## src/rtl/mem_stage_ctrl.sv

```systemverilog
// mem_stage_ctrl: MEM-stage controller for the five-stage pipeline.
// It runs the data-memory request/ack handshake and stalls the upstream
// stages while an access is outstanding. It resolves branch/jump redirects
// and owns the MEM/WB pipeline register.
// Optional build macro MEM_TIMEOUT_EN adds a bounded WAIT with a sticky
// mem_timeout flag. Without it, WAIT is held until ack and mem_timeout is 0.
module mem_stage_ctrl #(
    parameter int DATA_W   = 32,
    parameter int REG_W    = 5,
    parameter int MAX_WAIT = 16
) (
    input  logic              clk,
    input  logic              reset,
    // EX/MEM pipeline register outputs
    input  logic [DATA_W-1:0] PC_next_MEM,
    input  logic [DATA_W-1:0] ALU_result_MEM,
    input  logic [DATA_W-1:0] Read_Data_2_MEM,
    input  logic              Branch_MEM,
    input  logic              Jump_MEM,
    input  logic              Zero_MEM,
    input  logic              MemRead_MEM,
    input  logic              MemWrite_MEM,
    input  logic              MemToReg_MEM,
    input  logic              RegWrite_MEM,
    input  logic [REG_W-1:0]  Write_register_MEM,
    // data-memory bus
    output logic              dmem_req,
    output logic              dmem_we,
    output logic [DATA_W-1:0] dmem_addr,
    output logic [DATA_W-1:0] dmem_wdata,
    input  logic [DATA_W-1:0] dmem_rdata,
    input  logic              dmem_ack,
    // hazard / redirect
    output logic              stall,
    output logic              pc_src,
    output logic [DATA_W-1:0] pc_target,
    // MEM/WB pipeline register
    output logic [DATA_W-1:0] Read_data_WB,
    output logic [DATA_W-1:0] ALU_result_WB,
    output logic              MemToReg_WB,
    output logic              RegWrite_WB,
    output logic [REG_W-1:0]  Write_register_WB,
    output logic              mem_timeout
);

    typedef enum logic {
        S_IDLE = 1'b0,
        S_WAIT = 1'b1
    } state_t;

    state_t r_state;

    logic w_mem_op;
    logic w_timeout_hit;
    logic w_done;
    logic w_stall;

    // A zero-length wait budget would make WAIT meaningless.
    generate
        if (MAX_WAIT < 1) begin : g_bad_max_wait
            $error("MAX_WAIT must be at least 1");
        end
    endgenerate

    assign w_mem_op = MemRead_MEM | MemWrite_MEM;

`ifdef MEM_TIMEOUT_EN
    localparam int CNT_W = $clog2(MAX_WAIT + 1);

    logic [CNT_W-1:0] r_wait_cnt;
    logic             r_timeout;

    // The counter reaches MAX_WAIT-1 in the MAX_WAIT-th WAIT cycle. The access
    // is abandoned at the end of that cycle. An ack in that cycle takes priority.
    assign w_timeout_hit = (r_state == S_WAIT) && !dmem_ack &&
                           (r_wait_cnt == CNT_W'(MAX_WAIT - 1));

    // Count un-acked WAIT cycles; latch the sticky timeout flag
    always_ff @(posedge clk or posedge reset) begin
        if (reset) begin
            r_wait_cnt <= '0;
            r_timeout  <= 1'b0;
        end else begin
            if (r_state == S_IDLE) begin
                r_wait_cnt <= '0;
            end else if (!dmem_ack) begin
                r_wait_cnt <= r_wait_cnt + CNT_W'(1);
            end
            if (w_timeout_hit) begin
                r_timeout <= 1'b1;
            end
        end
    end

    assign mem_timeout = r_timeout;
`else
    assign w_timeout_hit = 1'b0;
    assign mem_timeout   = 1'b0;
`endif

    // The access completes on the ack cycle (or the timeout cycle).
    // EX/MEM may advance on that same edge.
    assign w_done  = (r_state == S_WAIT) && (dmem_ack || w_timeout_hit);

    // An IDLE memory op stalls for its setup cycle. WAIT stalls until done.
    // dmem_ack seen in IDLE has no effect.
    assign w_stall = (r_state == S_IDLE) ? w_mem_op : !w_done;

    // Reset clears stall at once, not at the next clock edge.
    assign stall     = w_stall & ~reset;
    assign pc_src    = ((Branch_MEM & Zero_MEM) | Jump_MEM) & ~stall;
    assign pc_target = PC_next_MEM;

    // Request FSM: launch from IDLE, hold the bus in WAIT until ack/timeout
    always_ff @(posedge clk or posedge reset) begin
        if (reset) begin
            r_state    <= S_IDLE;
            dmem_req   <= 1'b0;
            dmem_we    <= 1'b0;
            dmem_addr  <= '0;
            dmem_wdata <= '0;
        end else begin
            case (r_state)
                S_IDLE: begin
                    if (w_mem_op) begin
                        r_state    <= S_WAIT;
                        dmem_req   <= 1'b1;
                        // If both MemRead and MemWrite are set, the write wins.
                        dmem_we    <= MemWrite_MEM;
                        dmem_addr  <= ALU_result_MEM;
                        dmem_wdata <= Read_Data_2_MEM;
                    end
                end
                S_WAIT: begin
                    if (w_done) begin
                        r_state  <= S_IDLE;
                        dmem_req <= 1'b0;
                    end
                end
                default: begin
                    r_state  <= S_IDLE;
                    dmem_req <= 1'b0;
                end
            endcase
        end
    end

    // MEM/WB register: insert a bubble while stalled, otherwise capture
    always_ff @(posedge clk or posedge reset) begin
        if (reset) begin
            Read_data_WB      <= '0;
            ALU_result_WB     <= '0;
            MemToReg_WB       <= 1'b0;
            RegWrite_WB       <= 1'b0;
            Write_register_WB <= '0;
        end else if (w_stall) begin
            // Only the controls are cleared; the data fields keep their values.
            RegWrite_WB <= 1'b0;
            MemToReg_WB <= 1'b0;
        end else begin
            ALU_result_WB     <= ALU_result_MEM;
            MemToReg_WB       <= MemToReg_MEM;
            RegWrite_WB       <= RegWrite_MEM;
            Write_register_WB <= Write_register_MEM;
            // Load data is captured only for a read acked in WAIT.
            // Writes, timeouts and non-memory ops capture 0.
            if ((r_state == S_WAIT) && dmem_ack && !dmem_we) begin
                Read_data_WB <= dmem_rdata;
            end else begin
                Read_data_WB <= '0;
            end
        end
    end

endmodule
```

## config.mk

```make
export PLATFORM = ihp-sg13g2
export DESIGN_NAME = mem_stage_ctrl
export DESIGN_NICKNAME = d
export VERILOG_FILES = /design/src/rtl/mem_stage_ctrl.sv
export SDC_FILE = /design/constraint.sdc
export NUM_CORES = 1
export LEC_CHECK = 0
export CORE_MARGIN = 17
export CORE_UTILIZATION = 45
export CTS_BUF_LIST = sg13g2_buf_16
export CTS_CLUSTER_SIZE = 5
export DETAILED_ROUTE_END_ITERATION = 12
export DONT_BUFFER_PORTS = 1
export MAX_ROUTING_LAYER = Metal4
export PLACE_DENSITY_LB_ADDON = 0.3
export REMOVE_ABC_BUFFERS = 1
export SYNTH_ARGS = -nofsm -noshare
export SYNTH_HDL_FRONTEND = slang
export SYNTH_SLANG_ARGS = --single-unit
export TNS_END_PERCENT = 20
```

## constraint.sdc

```tcl
create_clock -name clk -period 3.69 [get_ports clk]
set_input_delay 0 -clock clk [delete_from_list [all_inputs] [get_ports clk]]
set_output_delay 0 -clock clk [all_outputs]
set_load 0.005 [all_outputs]
```

==> results of run 1 <==
## per-layer routing
layer,wire [µm],vias up
Metal1,-,1781
Metal5,0,-
Metal4,506,0
Metal3,11400,100
Metal2,12800,1890
## logic make-up after synthesis
logic type	after synthesis	share of synthesized area
compound gates	35	0.0317
mux	102	0.185
simple gates	42	0.0379
buf+inv	90	0.0687
flops	138	0.676
other cells	1	0.000726
## layout make-up
cell class / instances / area share
sequential: 138 / 0.486
multi-input combinational: 179 / 0.183
clock buffer: 49 / 0.160
timing repair buffer: 160 / 0.154
inverter: 34 / 0.0133
clock inverter: 10 / 0.00391
tie: 1 / 0.000521
## metrics by stage
step	setup slack [ns]	total power [W]	hold WS, ns
floorplan	1.00	0.00275	0
global route	2.00	0.00565	0.000367
finish	2.14	0.00549	0.000105
global placement	2.16	0.00284	0.000303
detailed placement	2.09	0.00285	0.000303
CTS	2.09	0.00549	-0.156
## power by group
group          internal, W  total (W)  switching (W)
clock network      0.00193    0.00258       0.000648
registers          0.00239    0.00256       0.000168
logic             0.000226   0.000363       0.000137
total              0.00454    0.00549       0.000953
## critical path, cell delays in order, from the launching register on
cell and delay, ns:
dfrbpq_1 0.20, or3_1 0.16, and2_1 0.22, buf_1 0.26, buf_1 0.19, buf_1 0.20
mux2_1 0.20
## registers in the layout (all words and copies together) (netlist names)
name               flops
ALU_result_WB         32
MemToReg_WB            1
Read_data_WB          32
RegWrite_WB            1
Write_register_WB      5
dmem_addr             32
dmem_req               1
dmem_wdata            32
dmem_we                1
r_state                1
## how the worst max path moves through the flow
stage,from,to
3_5_place_dp,r_state,ALU_result_WB[11]
6_report,r_state,ALU_result_WB[11]
3_3_place_gp,r_state,ALU_result_WB[25]
2_1_floorplan,r_state,dmem_addr[0]
4_1_cts,r_state,ALU_result_WB[11]
5_1_grt,r_state,ALU_result_WB[11]
## placed cells by master (no fill, tap or decap)
cell type,n
nor2_1,2
or3_1,1
dfrbpq_1,138
tielo,1
or2_1,1
mux2_1,102
buf_1,52
nand3_1,32
o21ai_1,33
nor2b_1,2
and2_1,3
dlygate4sd3_1,108
nand2_1,1
inv_1,44
a21oi_1,2
buf_16,49
==> results.py, run 1 <==
metrics = {
    "floorplanning": {
        "die_w_um": 183,
        "dieArea_um2": 33500,
        "nWellTaps": 0,
        "core-area_um2": 21400,
        "die_h_um": 183,
        "row_count": 38,
        "pin_count": 315,
        "start_util": 0.468,
    },
    "setup_path": {
        "rrSetupSlack_ns": 2.14,
        "cp_max_fo": 8,
        "r2r-start": "r_state",
        "r2r_cells": 6,
        "cp-start-kind": "flop",
        "arrival_ns": 1.71,
        "cp-end-kind": "flop",
        "path_class": "reg2reg",
        "required_ns": 3.85,
        "timing.rr.end": "ALU_result_WB[11]",
    },
    "synth": {
        "synthCells": 408,
        "netlist_top_cells_count": "dfrbpq_1 (138), mux2_1 (102), buf_1 (41)",
        "synth_flop_cell": "dfrbpq_1",
        "yosysTopAreaCell": "dfrbpq_1",
        "yosysMostFrequentCell": "dfrbpq_1",
        "synth_top_cell_area_share": 0.676,
        "yosysWarningCount": 1,
        "syn_area_um2": 10000,
        "synth.avg_cell_area_um2": 24.5,
        "synth_seq_area_share": 0.676,
        "synth_cell_types": 17,
        "synth_area_leaders": "dfrbpq_1 (68%), mux2_1 (19%), o21ai_1 (3.0%), buf_1 (3.0%), nand3_1 (2.9%)",
        "ys_seq_elements": 138,
    },
    "place": {
        "dp_cells": 404,
        "post-dp-hpwl_mm": 16.8,
        "dpl_cell_area_um2": 9880,
        "portBuffers": 0,
        "gp_congestion": 0.747,
    },
    "finish": {
        "fill_cells": 869,
        "drive_above_1_share": 0.0858,
        "final_util": 0.651,
        "multi_input_area_um2": 2550,
        "fin_area_um2": 13900,
        "layoutNonFillerInstCount": 571,
        "seqCellArea_um2": 6760,
        "diodes": 0,
        "area_growth_pct": 39.1,
        "nets": 706,
    },
    "worst_hold_path": {
        "hp-class": "in2out",
        "hp-start": "PC_next_MEM[6]",
        "holdPathStages": 0,
        "hold_end": "pc_target[6]",
    },
    "job": {
        "drv_cap": 0,
    },
    "timing": {
        "hold_viol_final": 0,
        "fin_crit_sh": 0.419,
        "period_needed_ns": 1.55,
        "fmax_ghz": 0.647,
        "drv_fanout": 1,
        "finalClockSkew_ns": 0.0124,
        "setup-violations-final": 0,
        "worst_slew_pin_slew_ns": 0.257,
        "drv_slew": 0,
        "final.setup.tns_ns": 0,
        "max_slew_margin": 0.897,
        "rsz0062_at_grt": "false",
    },
    "power": {
        "p_per_area_nw_per_um2": 395,
        "peakVddDrop_mv": 3.66,
        "p_leak_nw": 632,
    },
    "clock_network": {
        "ctsResizeCount": 0,
        "cts_buffers": 49,
        "cts_max_path_buffers": 3,
        "clk_pin_slew_ns": 0.02,
        "root_buffer": "buf_16",
        "cts_setup_buffers": 0,
        "cts_sinks": 138,
        "insertion_delay_ns": 0.29,
        "htreeDepth": 5,
        "cts_tree": "done",
        "ctsHoldBuffers": 101,
    },
    "drt": {
        "vias": 3771,
        "wl_per_cell_um": 43.2,
        "drc": 0,
        "postRouteAntennaNets": 0,
        "drt_first_pass_iters": 4,
        "wl_mm": 24.7,
        "drtIter0Drc": 269,
        "viasPerCell": 6.60,
    },
    "grt": {
        "grt_start_max_net_pins": 17,
        "grt_use_metal2": 0.241,
        "grtUsagemetal4": 0.00120,
        "busiest_layer": "Metal2",
        "antenna_found_initial": 0,
        "grt_use_metal3": 0.159,
        "grt_util_all_layers": 0.136,
        "grt_pass1_wl_mm": 35.6,
        "overflow": 0,
        "grt_pass1_vias": 4052,
    },
    "run_status": {
        "violations": "fanout limit",
        "outcome": "finished, violations left",
    },
}
(Power assumes the default switching activity.)
==> run 2, diff against run 1 <==
==> constraint.sdc (replaced) <==
create_clock -name clk -period 1.4 [get_ports clk]
set_input_delay 0 -clock clk [delete_from_list [all_inputs] [get_ports clk]]
set_output_delay 0 -clock clk [all_outputs]
set_load 0.005 [all_outputs]
==> run 2 against run 1 <==
- largest power group unchanged
- utilization is 0.27 points higher
- maximum frequency increased by 22%
- clock-buffer cell count is the same
- critical path depth is the same
- flip-flop and latch count unchanged
- power grew to 2.6 times the previous value
- the run still ends with fanout limit unresolved
- via count up 0.64%
- register-to-register slack lost 2.0 ns
- clock skew decreased by 0.0076 ns
==> results.py, run 2 (synthesis gave the netlist of run 1 again) <==
metrics = {
    "floorplanning": {
        "start_util": 0.468,
        "nWellTaps": 0,
        "die_w_um": 183,
        "row_count": 38,
        "dieArea_um2": 33500,
        "die_h_um": 183,
        "core-area_um2": 21400,
        "pin_count": 315,
    },
    "drt": {
        "viasPerCell": 6.62,
        "wl_mm": 25.4,
        "wl_per_cell_um": 44.3,
        "routed-wl-metal4_mm": 1.06,
        "drtIter0Drc": 253,
        "drt_first_pass_iters": 4,
        "drc": 0,
        "vias": 3795,
        "postRouteAntennaNets": 0,
        "metal3WireLength_mm": 11.3,
        "wl_metal2_mm": 13.0,
    },
    "clock_network": {
        "cts_tree": "done",
        "cts_sinks": 138,
        "htreeDepth": 5,
        "cts_buffers": 49,
        "cts_max_path_buffers": 3,
        "root_buffer": "buf_16",
        "ctsResizeCount": 0,
        "clk_pin_slew_ns": 0.02,
        "cts_setup_buffers": 0,
        "ctsHoldBuffers": 101,
        "insertion_delay_ns": 0.28,
    },
    "finish": {
        "fill_cells": 839,
        "layoutNonFillerInstCount": 573,
        "area_growth_pct": 39.7,
        "diodes": 0,
        "layout_common_cells": "dfrbpq_1 (138), dlygate4sd3_1 (105), mux2_1 (102)",
        "nets": 708,
        "fin_area_um2": 14000,
        "final_common_cell": "dfrbpq_1",
        "drive_above_1_share": 0.105,
    },
    "setup_path": {
        "cp-start-kind": "flop",
        "cp.depth": 6,
        "r2r_cells": 6,
        "crit_chain": "or3_1 > buf_1 > buf_1 > buf_1 > nand3_1 > o21ai_1",
        "cp-end-kind": "flop",
        "cp_slowest_cell": "dfrbpq_1",
        "path_class": "reg2reg",
        "crit_top_cell": "buf_1",
        "rrSetupSlack_ns": 0.13,
        "required_ns": 1.54,
        "cp_max_fo": 8,
        "cp_slowest_stage_delay_ns": 0.20,
        "arrival_ns": 1.41,
        "crit_buf_inv": 3,
        "crit_family": "buffers and inverters",
    },
    "timing": {
        "rsz0062_at_grt": "false",
        "drv_fanout": 1,
        "hold_slack_ns": 0.000105,
        "worst_slew_pin_slew_ns": 0.247,
        "fin_crit_sh": 0.909,
        "setup-violations-final": 0,
        "hold_viol_final": 0,
        "finalClockSkew_ns": 0.00480,
        "fmax_ghz": 0.786,
        "drv_slew": 0,
        "max_slew_margin": 0.902,
        "final.setup.tns_ns": 0,
        "period_needed_ns": 1.27,
    },
    "grt": {
        "grt_util_all_layers": 0.139,
        "overflow": 0,
        "grt_pass1_wl_mm": 36.5,
        "grt_pass1_vias": 4065,
        "antenna_found_initial": 0,
        "grt_start_max_net_pins": 17,
    },
    "run_status": {
        "violations": "fanout limit",
        "outcome": "finished, violations left",
    },
    "power": {
        "p_sw_w": 0.00252,
        "sw_frac_of_total": 0.174,
        "p_leak_nw": 636,
        "p_int_w": 0.0120,
        "seqPwrFrac": 0.465,
        "peakVddDrop_mv": 8.93,
        "pwr-share-comb": 0.068,
        "pwr-share-clk": 0.467,
        "p_per_area_nw_per_um2": 1040,
    },
    "place": {
        "post-dp-hpwl_mm": 16.9,
        "dpl_cell_area_um2": 9980,
        "dp_cells": 409,
        "portBuffers": 0,
        "gp_congestion": 0.738,
    },
    "worst_hold_path": {
        "holdPathStages": 0,
        "hp-class": "in2out",
    },
    "job": {
        "drv_cap": 0,
    },
}
run 2: cell count changes in the layout (fill, tap and decap cells not counted), sizes merged:
cell,delta
dlygate4sd3,-3
buf,+5
run 2: power by group through the flow:
stage,Combinational (W),Clock [W],Sequential [W]
2_1_floorplan,0.000673,0,0.00658
3_3_place_gp,0.000729,0,0.00677
3_5_place_dp,0.000760,0,0.00677
4_1_cts,0.000957,0.00681,0.00675
5_1_grt,0.00108,0.00702,0.00682
6_report,0.000991,0.00678,0.00674
run 2: cell type report:
class                   instances  area, µm²  area share
repair buffers                162       2200       0.157
multi-input cells             179       2550       0.182
flip-flops and latches        138       6760       0.484
clock inverters                10       54.4     0.00389
clock buffers                  49       2220       0.159
tie cells                       1       7.26    0.000519
inverters                      34        185      0.0132
run 2: routing by layer:
layer | vias up | GRT usage | share of wire
Metal1 | 1798 | - | -
Metal2 | 1881 | 0.250 | 0.51
Metal3 | 116 | 0.159 | 0.45
Metal4 | 0 | 0.00160 | 0.042
Metal5 | - | - | 0
run 2: final timing paths:
| path | endpoint | start |
|---|---|---|
| min in group asynchronous | ALU_result_WB[18] | reset |
| worst max register to register | Read_data_WB[25] | r_state |
| worst min register to register | Read_data_WB[20] | Read_data_WB[20] |
| worst max-delay path | Read_data_WB[25] | r_state |
| worst min-delay path | pc_target[6] | PC_next_MEM[6] |
| max in group asynchronous | Read_data_WB[20] | reset |
run 2: through the flow:
stage          setup WS (ns)  utilization  power, W
6_report               0.127        0.654    0.0145
5_1_grt               0.0422        0.654    0.0149
4_1_cts                0.237        0.651    0.0145
3_5_place_dp           0.261        0.467   0.00753
3_3_place_gp           0.328        0.467   0.00750
2_1_floorplan          -1.29            -   0.00725
